## src/rtl/pla_sweep_ctrl.sv

```systemverilog
// pla_sweep_ctrl: exhaustive minterm sweep of a NIN-input logic cone, capturing its truth table
// Optional feature: define PLA_SWEEP_GOLDEN_EN to add golden_i compare and the mismatch outputs.
// Parameters:
//   NIN     cone input count (1..8), M = 2^NIN minterms
//   SETTLE  extra wait cycles per minterm before sampling (0..15)
// Ports:
//   clk, rst_n        rising-edge clock, asynchronous active-low reset
//   start             begin a sweep (accepted in IDLE or DONE)
//   abort             cancel a sweep in progress (wins over start)
//   y_i               cone output, sampled on the last cycle of each minterm
//   busy              sweep in progress
//   done              one-cycle pulse on entry to DONE
//   x_o               minterm currently driven onto the cone
//   truth_o           captured truth table, bit i = y for minterm i
//   onset_cnt         number of minterms with y=1
//   golden_i          expected truth table (golden build only)
//   mism_cnt          number of minterms where y != golden (golden build only)
//   first_mism_vld    at least one mismatch seen (golden build only)
//   first_mism_idx    lowest mismatching minterm (golden build only)
module pla_sweep_ctrl #(
    parameter int NIN    = 6,
    parameter int SETTLE = 0
) (
    input  logic                clk,
    input  logic                rst_n,
    input  logic                start,
    input  logic                abort,
    input  logic                y_i,
`ifdef PLA_SWEEP_GOLDEN_EN
    input  logic [(1<<NIN)-1:0] golden_i,
    output logic [NIN:0]        mism_cnt,
    output logic                first_mism_vld,
    output logic [NIN-1:0]      first_mism_idx,
`endif
    output logic                busy,
    output logic                done,
    output logic [NIN-1:0]      x_o,
    output logic [(1<<NIN)-1:0] truth_o,
    output logic [NIN:0]        onset_cnt
);
    localparam logic [3:0] SET = 4'(SETTLE);
    typedef enum logic [1:0] {IDLE, RUN, DONE} state_t;
    state_t                state_q, state_d;
    logic [NIN-1:0]        idx_q, idx_d;
    logic [3:0]            wt_q, wt_d;
    logic [(1<<NIN)-1:0]   truth_q, truth_d;
    logic [NIN:0]          onset_q, onset_d;
    logic                  done_q, done_d;
`ifdef PLA_SWEEP_GOLDEN_EN
    logic [NIN:0]          mism_q, mism_d;
    logic                  fvld_q, fvld_d;
    logic [NIN-1:0]        fidx_q, fidx_d;
`endif
    always_comb begin
        state_d = state_q;
        idx_d   = idx_q;
        wt_d    = wt_q;
        truth_d = truth_q;
        onset_d = onset_q;
        done_d  = 1'b0;
`ifdef PLA_SWEEP_GOLDEN_EN
        mism_d  = mism_q;
        fvld_d  = fvld_q;
        fidx_d  = fidx_q;
`endif
        case (state_q)
            IDLE, DONE: begin
                if (start && !abort) begin
                    state_d = RUN;
                    idx_d   = '0;
                    wt_d    = SET;
                    truth_d = '0;
                    onset_d = '0;
`ifdef PLA_SWEEP_GOLDEN_EN
                    mism_d  = '0;
                    fvld_d  = 1'b0;
                    fidx_d  = '0;
`endif
                end
            end
            RUN: begin
                if (abort) begin
                    // the minterm in flight is dropped, earlier results stay visible
                    state_d = IDLE;
                    idx_d   = '0;
                    wt_d    = '0;
                end else if (wt_q != 4'd0) begin
                    wt_d = wt_q - 4'd1;
                end else begin
                    truth_d[idx_q] = y_i;
                    onset_d        = onset_q + (NIN+1)'(y_i);
`ifdef PLA_SWEEP_GOLDEN_EN
                    if (y_i != golden_i[idx_q]) begin
                        mism_d = mism_q + (NIN+1)'(1);
                        if (!fvld_q) begin
                            fvld_d = 1'b1;
                            fidx_d = idx_q;
                        end
                    end
`endif
                    // leaving RUN at the last minterm is what keeps idx from wrapping
                    if (idx_q == {NIN{1'b1}}) begin
                        state_d = DONE;
                        idx_d   = '0;
                        done_d  = 1'b1;
                    end else begin
                        idx_d = idx_q + NIN'(1);
                        wt_d  = SET;
                    end
                end
            end
            default: state_d = IDLE;
        endcase
    end
    always_ff @(posedge clk or negedge rst_n) begin
        if (!rst_n) begin
            state_q <= IDLE;
            idx_q   <= '0;
            wt_q    <= '0;
            truth_q <= '0;
            onset_q <= '0;
            done_q  <= 1'b0;
`ifdef PLA_SWEEP_GOLDEN_EN
            mism_q  <= '0;
            fvld_q  <= 1'b0;
            fidx_q  <= '0;
`endif
        end else begin
            state_q <= state_d;
            idx_q   <= idx_d;
            wt_q    <= wt_d;
            truth_q <= truth_d;
            onset_q <= onset_d;
            done_q  <= done_d;
`ifdef PLA_SWEEP_GOLDEN_EN
            mism_q  <= mism_d;
            fvld_q  <= fvld_d;
            fidx_q  <= fidx_d;
`endif
        end
    end
    // idx is cleared whenever RUN is left, so the index register doubles as x_o
    assign x_o       = idx_q;
    assign busy      = (state_q == RUN);
    assign done      = done_q;
    assign truth_o   = truth_q;
    assign onset_cnt = onset_q;
`ifdef PLA_SWEEP_GOLDEN_EN
    assign mism_cnt       = mism_q;
    assign first_mism_vld = fvld_q;
    assign first_mism_idx = fidx_q;
`endif
endmodule

```

## config.mk

```make
export PLATFORM = asap7
export DESIGN_NAME = pla_sweep_ctrl
export DESIGN_NICKNAME = d
export VERILOG_FILES = /design/src/rtl/pla_sweep_ctrl.sv
export SDC_FILE = /design/constraint.sdc
export NUM_CORES = 1
export LEC_CHECK = 0
export BUFFER_PORTS_ARGS = -buffer_cell BUFx2_ASAP7_75t_R
export CAP_MARGIN = 40
export CORE_MARGIN = 2.5
export CORE_UTILIZATION = 58
export CORNER = TC
export DETAILED_ROUTE_END_ITERATION = 10
export PLACE_DENSITY = 0.82
export SYNTH_ARGS = -nofsm -noshare
export SYNTH_HDL_FRONTEND = slang
export SYNTH_SLANG_ARGS = --single-unit
export TNS_END_PERCENT = 5
```

## constraint.sdc

```tcl
# times in ps, capacitances in fF
create_clock -name clk -period 800 [get_ports clk]
set_input_delay 80 -clock clk [delete_from_list [all_inputs] [get_ports clk]]
set_output_delay 80 -clock clk [all_outputs]
set_load 1 [all_outputs]
```

==> results of run 1 <==
[routing by layer]
layer	vias to the layer above	wire length [um]	GRT usage (%)
M7	-	0	0
M6	0	0	0
M5	0	53	1.978
M4	60	264	3.155
M3	504	847	15.36
M2	3032	524	16.52
M1	1996	-	-
[cell families (layout without fill, tap and decap cells)]
logic type | after synthesis | count (layout) | synth area share, %
and+or+nand+nor | 172 | 172 | 22.72
buffers and inverters | 134 | 190 | 11.68
AOI/OAI and AO/OA | 124 | 124 | 19.74
DFF | 84 | 84 | 44.90
xor gates and xnor gates | 4 | 4 | 0.9046
other | 1 | 84 | 0.06168
[cell type report]
type | count | area [um^2]
Sequential cell | 84 | 31.84
Fill cell | 639 | 37.94
Inverter | 88 | 3.864
Tap cell | 80 | 2.333
Timing Repair Buffer | 87 | 6.751
Tie cell | 84 | 3.674
Clock buffer | 15 | 1.823
Multi-Input combinational cell | 300 | 30.75
[flip-flops by register name, indices dropped and copies added, names as in the netlist]
register	flops
truth_o	64
onset_cnt	7
x_o	6
wt_q	4
state_q	2
done	1
[worst paths after layout]
check | from | to | slack, ps | cells after the start
max reg2reg | state_q[0] | truth_o[13] | 342 | 6
min | rst_n | onset_cnt[4] | 17 | 1
max in group asynchronous | rst_n | truth_o[17] | 640 | 3
max | state_q[0] | truth_o[13] | 342 | 6
min in group clk | start | state_q[1] | 49 | 3
min reg2reg | wt_q[3] | wt_q[3] | 62 | 1
[through the flow]
stage,area [um^2],utilization [%],hold WS [ps],total power [uW],cells
after floorplan,74.55,-,58.84,127.4,602
after global placement,78.78,66.21,62.56,132.4,722
after detailed placement,79.21,66.58,63.37,133.8,723
after CTS,81.04,68.11,17.73,212.8,738
after global routing,81.04,68.11,16.08,219.7,738
final,81.04,68.11,16.78,213.4,738
[power groups by stage]
stage,registers (uW),logic [uW],clock network (uW)
global placement,82.8,49.6,0
CTS,80.6,50.9,81.2
floorplan,79.0,48.4,0
global route,80.9,53.9,84.8
finish,80.6,51.4,81.3
detailed placement,82.9,50.9,0
[cells in the mapped netlist, types with 5 or more instances]
cell type / instances / share of area [%]
AND2x2: 45 / 5.6
AND3x1: 28 / 3.5
AO21x1: 17 / 2.1
AO21x2: 8 / 1.2
AO32x1: 49 / 8.1
AOI211x1: 5 / 1.2
BUFx2: 27 / 2.8
BUFx6f: 11 / 2.3
DFFASRHQNx1: 84 / 45
INVx1: 87 / 5.4
NAND2x1: 22 / 2.7
NOR2x1: 9 / 1.1
OA211x2: 16 / 2.6
OA21x2: 16 / 2.3
OAI21x1: 8 / 1.3
OR3x1: 18 / 2.2
OR4x1: 33 / 4.7
OR5x1: 5 / 0.82
==> flow_summary.json, run 1 <==
{
  "status": "complete, no violations",
  "critPathSlowestCell": "NAND2x2",
  "syn_avg_cell_area_um2": 0.1366,
  "core_area_um2": 119.0,
  "cts_tree": "built",
  "initial_core_util_pct": 59.61,
  "grt_pass1_vias": 4812,
  "pre_cts_ws_ps": 364.7,
  "hold_viol": 0,
  "dr.pass1.iters": 4,
  "power.share.switching_pct": 38.47,
  "synth.distinct_cells": 36,
  "startpoint_type": "flop",
  "grt_pass1_wl_mm": 2.594,
  "skew_ps": 4.014,
  "ir_drop_v": 0.001785,
  "path_buf_inv": 2,
  "clk_pin_slew_ps": 24,
  "dieHeight_um": 16.06,
  "arrival_ps": 506,
  "grt_usage_pct": 7.600,
  "vias_per_cell": 7.577,
  "power_density_nw_per_um2": 2633,
  "slew_headroom_pct": 33.92,
  "end_kind": "flop",
  "tightest_slew_ps": 211.4,
  "crit_fanout": 79,
  "numClockSinks": 84,
  "slew_viol_final": 0,
  "critical_path.cell_chain": "INVx1, OR3x1, BUFx3, NAND2x2, AO32x1, OA21x2",
  "slowest_delay_ps": 129,
  "ys_warn_count": 1,
  "num_io_pins": 84,
  "cts_buffer_depth": 2,
  "period_needed_ps": 458.2,
  "post-route-period-util_pct": 57.28,
  "setup_viol": 0,
  "ant_nets": 0,
  "grt_max_degree": 80,
  "rsz0062_at_grt": "false",
  "row_count": 40,
  "synthArstFlopShare_pct": 100.0,
  "fin_ws_ps": 341.8,
  "area_delta_synth_final_pct": 14.27,
  "num_antenna_cells": 0,
  "dieArea_um2": 257.8,
  "cap_violations": 0,
  "critPathKind": "reg2reg",
  "htree_levels": 3,
  "drc": 0,
  "p_int_uw": 131.2,
  "crit_required_ps": 847,
  "ys_seq_area_share_pct": 44.90,
  "dpl.hpwl_mm": 1.210,
  "routed-via-count": 5592,
  "cts_resized": 0,
  "grt_overflow": 0,
  "p_switching_uw": 82.07,
  "path_delay_family": "simple AND/OR/NAND/NOR gates",
  "fmax_mhz": 2182,
  "synthesis.area_um2": 70.92,
  "cts_setup_buffers": 0,
  "synthCells": 519,
  "dieWidth_um": 16.06,
  "place_congestion": 0.5727,
  "root_buffer": "BUFx4",
  "port_buffers": 83,
  "cts_hold_buf": 0,
  "wire_per_inst_um": 2.289,
  "clk_latency_ps": 63,
  "hold_class": "in2async",
  "ys_ff_latch": 84,
  "ys.flop_type": "DFFASRHQNx1",
  "final_nets": 659,
  "clockPowerShare_pct": 38.1,
  "cts_buffers": 9,
  "final_cell_mix": "87 x INVx1, 85 x BUFx2, 84 x DFFASRHQNx1, 84 x TIEHIx1, 49 x AO32x1",
  "drt-initial-drc-count": 218,
  "finalWirelength_mm": 1.689,
  "leakagePower_uw": 0.06261,
  "final_common_cell": "INVx1",
  "drive_gt1_share_pct": 30.55,
  "p_seq_share_pct": 37.8,
  "setup_tns_ps": 0,
  "combPwrFrac_pct": 24.1
}
No activity file was read; power rests on OpenSTA's default activity.
==> run 2, diff against run 1 <==
clock period = 450 ps   (was 800 ps; I/O delays follow)
==> flow_summary.json, run 2 (synthesis results as in run 1) <==
{
  "status": "complete, no violations",
  "dieWidth_um": 16.06,
  "largest_reg_flops": 64,
  "path_buf_inv": 1,
  "cts_hold_buf": 0,
  "initial_core_util_pct": 59.61,
  "num_io_pins": 84,
  "cts_resized": 0,
  "p_int_uw": 221.3,
  "p_seq_share_pct": 38.4,
  "grt_max_degree": 65,
  "path_delay_family": "simple AND/OR/NAND/NOR gates",
  "crit_fanout": 40,
  "clk_latency_ps": 65,
  "ant_nets": 0,
  "grt_pass1_wl_mm": 2.671,
  "num_antenna_cells": 0,
  "drt-initial-drc-count": 208,
  "p_switching_uw": 151.7,
  "clockPowerShare_pct": 36.7,
  "vias_per_cell": 7.556,
  "setup_tns_ps": 0,
  "grt_usage_pct": 7.834,
  "grt_pass1_vias": 5023,
  "dr.pass1.iters": 4,
  "routed-via-count": 5599,
  "combPwrFrac_pct": 24.9,
  "dieHeight_um": 16.06,
  "power.share.switching_pct": 40.66,
  "cts_buffer_depth": 2,
  "cts_tree": "built",
  "critPathSlowestCell": "OR5x1",
  "placedCellCount": 725,
  "dpl.hpwl_mm": 1.242,
  "tightest_slew_ps": 234.5,
  "cts_buffers": 9,
  "htree_levels": 3,
  "final_nets": 661,
  "skew_ps": 4.868,
  "hold_class": "in2reg",
  "final_common_cell": "INVx1",
  "core_area_um2": 119.0,
  "root_buffer": "BUFx4",
  "ir_drop_v": 0.003315,
  "finalWirelength_mm": 1.724,
  "cap_violations": 0,
  "critical_path.cell_chain": "NAND3x1, OR5x1, NAND2x2, BUFx6f, AO32x1, OA21x2",
  "drc": 0,
  "dieArea_um2": 257.8,
  "post-route-period-util_pct": 84.03,
  "leakagePower_uw": 0.06214,
  "power_density_nw_per_um2": 4618,
  "critPathKind": "reg2reg",
  "final_cell_mix": "87 x INVx1, 85 x BUFx2, 84 x DFFASRHQNx1, 84 x TIEHIx1, 49 x AO32x1",
  "slew_viol_final": 0,
  "startpoint_type": "flop",
  "area_delta_synth_final_pct": 13.92,
  "port_buffers": 83,
  "period_needed_ps": 378.2,
  "rsz0062_at_grt": "false",
  "crit_required_ps": 496,
  "finalNonFillerCells": 741,
  "cts_setup_buffers": 0,
  "fmax_mhz": 2644,
  "slowest_delay_ps": 83,
  "design_area_um2": 80.79,
  "drive_gt1_share_pct": 30.86,
  "placed_area_um2": 79.10,
  "numClockSinks": 84,
  "end_kind": "flop",
  "clk_pin_slew_ps": 24,
  "place_congestion": 0.5771,
  "hold_viol": 0,
  "grt_overflow": 0,
  "wire_per_inst_um": 2.327,
  "row_count": 40,
  "arrival_ps": 425,
  "setup_viol": 0,
  "slew_headroom_pct": 26.71
}
run 2: cell types whose count changed in the layout (fill, tap and decap cells not counted):
cell    before  now
BUFx24       1    0
BUFx3        3    5
BUFx6f       0    1
BUFx8        2    0
INVx3        0    3
run 2: final timing paths:
kind,endpoint,slack (ps),depth (start not counted),startpoint
max,truth_o[31],72,6,wt_q[0]
min,state_q[1],13,3,start
max reg2reg,truth_o[31],72,6,wt_q[0]
min reg2reg,wt_q[3],62,1,wt_q[3]
max in group asynchronous,truth_o[7],315,2,rst_n
min in group asynchronous,onset_cnt[4],16,1,rst_n
run 2: tightest hold or removal path, cell delays in order:
cell,delay (ps)
BUFx2,16
NAND2x1,8
AO33x2,24
run 2: final cells by class:
class                   count  area, um^2
tie cells                  84       3.674
fillers                   611       38.19
clock buffers              13       1.473
well taps                  80       2.333
clock inverters             3      0.2187
inverters                  88       3.864
multi-input cells         300       30.75
flip-flops and latches     84       31.84
repair buffers             89       6.634
run 2: per-stage QoR:
| step | utilization (%) | total power, uW | setup WS [ps] | hold WS (ps) |
|---|---|---|---|---|
| 6_report | 67.90 | 373.0 | 71.84 | 13.10 |
| 5_1_grt | 67.90 | 385.3 | 61.31 | 10.99 |
| 4_1_cts | 67.90 | 372.6 | 81.50 | 11.57 |
| 3_5_place_dp | 66.48 | 239.2 | 84.76 | 62.54 |
| 3_3_place_gp | 66.48 | 237.9 | 93.22 | 61.67 |
| 2_1_floorplan | - | 226.4 | 158.7 | 23.84 |
run 2: power groups by stage:
| stage | sequential, uW | clock (uW) | combinational [uW] |
|---|---|---|---|
| finish | 143 | 137 | 92.9 |
| global route | 144 | 144 | 97.7 |
| CTS | 143 | 137 | 92.0 |
| detailed placement | 147 | 0 | 91.7 |
| global placement | 147 | 0 | 90.6 |
| floorplan | 140 | 0 | 85.9 |
run 2: routing by layer:
layer / track usage, % / routed length (um)
M4: 3.365 / 270
M2: 16.88 / 541
M7: 0 / 0
M5: 2.054 / 54
M3: 15.87 / 858
M6: 0 / 0
==> run 3, diff against run 2 <==
CORE_UTILIZATION = 52   (was 58)
PLACE_DENSITY = 0.78   (was 0.82)
clock period = 338 ps   (was 450 ps; I/O delays follow)
==> flow_summary.json, run 3 (synthesis results as in run 1) <==
{
  "cts_hold_buf": 1,
  "setup_tns_ps": 0,
  "grt_max_degree": 65,
  "final_nets": 672,
  "power_density_nw_per_um2": 6164,
  "grt_pass1_vias": 5053,
  "postLayoutCoreUtil_pct": 62.24,
  "tightest_slew_ps": 122.4,
  "dr.pass1.iters": 4,
  "dieWidth_um": 16.68,
  "clk_latency_ps": 65,
  "core_area_um2": 131.7,
  "startpoint_type": "flop",
  "final_cell_mix": "87 x INVx1, 86 x BUFx2, 84 x DFFASRHQNx1, 84 x TIEHIx1, 49 x AO32x1",
  "fmax_mhz": 2963,
  "row_count": 42,
  "drc": 0,
  "htree_levels": 3,
  "skew_ps": 4.196,
  "ir_drop_v": 0.002596,
  "arrival_ps": 385,
  "end_kind": "flop",
  "slowest_delay_ps": 78,
  "setup_viol": 0,
  "cts_buffers": 9,
  "area_delta_synth_final_pct": 15.54,
  "cts_tree": "built",
  "numClockSinks": 84,
  "largest_reg_flops": 64,
  "ant_nets": 0,
  "post-route-period-util_pct": 99.83,
  "critPathKind": "reg2reg",
  "cts_buffer_depth": 2,
  "num_io_pins": 84,
  "hold_viol": 0,
  "drive_gt1_share_pct": 31.79,
  "grt_pass1_wl_mm": 2.749,
  "crit_fanout": 57,
  "crit_required_ps": 386,
  "cts_setup_buffers": 0,
  "leakagePower_uw": 0.06413,
  "slew_headroom_pct": 61.76,
  "final_common_cell": "INVx1",
  "dieArea_um2": 278.2,
  "cts_resized": 0,
  "grt_usage_pct": 7.664,
  "wire_per_inst_um": 2.359,
  "status": "complete, no violations",
  "dieHeight_um": 16.68,
  "grt_overflow": 0,
  "place_congestion": 0.5676,
  "finalWirelength_mm": 1.779,
  "slew_viol_final": 0,
  "drt-initial-drc-count": 227,
  "routed-via-count": 5723,
  "dpl.hpwl_mm": 1.278,
  "initial_core_util_pct": 53.86,
  "num_antenna_cells": 0,
  "period_needed_ps": 337.4,
  "cap_violations": 0,
  "clk_pin_slew_ps": 22,
  "critical_path.cell_chain": "NAND3x1, OR5x1, NAND2x2, BUFx6f, AO32x1, OA21x2",
  "rsz0062_at_grt": "false",
  "root_buffer": "BUFx4",
  "holdWs_ps": 8.120,
  "vias_per_cell": 7.590,
  "design_area_um2": 81.94,
  "port_buffers": 83,
  "critPathSlowestCell": "DFFASRHQNx1",
  "hold_class": "in2reg",
  "placed_area_um2": 80.03
}
[run 3: metrics by stage]
| stage | worst slack (ps) | cells | power (uW) |
|---|---|---|---|
| final | 0.5583 | 754 | 505.1 |
| after global routing | 0.6020 | 754 | 523.1 |
| after CTS | 17.87 | 752 | 504.2 |
| after detailed placement | 20.90 | 737 | 324.2 |
| after global placement | 29.79 | 737 | 321.9 |
| after floorplan | 46.66 | 602 | 301.4 |
[run 3: cell type report]
class                   instances  area, um^2
clock buffers                  13       1.618
clock inverters                 1     0.07290
fillers                       720       49.72
inverters                      88       3.864
multi-input cells             300       30.75
flip-flops and latches         84       31.84
well taps                      84       2.449
tie cells                      84       3.674
repair buffers                100       7.669
[run 3: worst max-delay path: cells and delay by family (launching register included)]
kind / cells / cell delay [ps]
flip-flops: 1 / 77
buffers and inverters: 1 / 33
AO/OA/AOI/OAI: 2 / 63
AND/OR/NAND/NOR: 3 / 121
[run 3: path summary, 6_finish.rpt]
kind	to	cells after the start	slack (ps)	startpoint
worst max-delay path	truth_o[29]	6	0.6	wt_q[1]
worst min-delay path	wt_q[1]	3	8	abort
worst max register to register	truth_o[29]	6	0.6	wt_q[1]
worst min register to register	wt_q[3]	1	61	wt_q[3]
max in group asynchronous	wt_q[2]	4	215	rst_n
min in group asynchronous	truth_o[54]	3	15	rst_n
[run 3: metal layers]
metal  track usage, %  wire (um)
M4              3.303        297
M7                  0          0
M6                  0          0
M5              2.103         51
M3              15.55        888
M2              16.34        542
[run 3: where the power goes]
group / switching (uW) / internal (uW) / leakage (uW) / total [uW]
combinational: 94.8 / 40.8 / 0.0501 / 136
sequential: 8.98 / 176 / 0.0119 / 185
clock: 95.7 / 88.5 / 0.00211 / 184
total: 200 / 305 / 0.0641 / 505
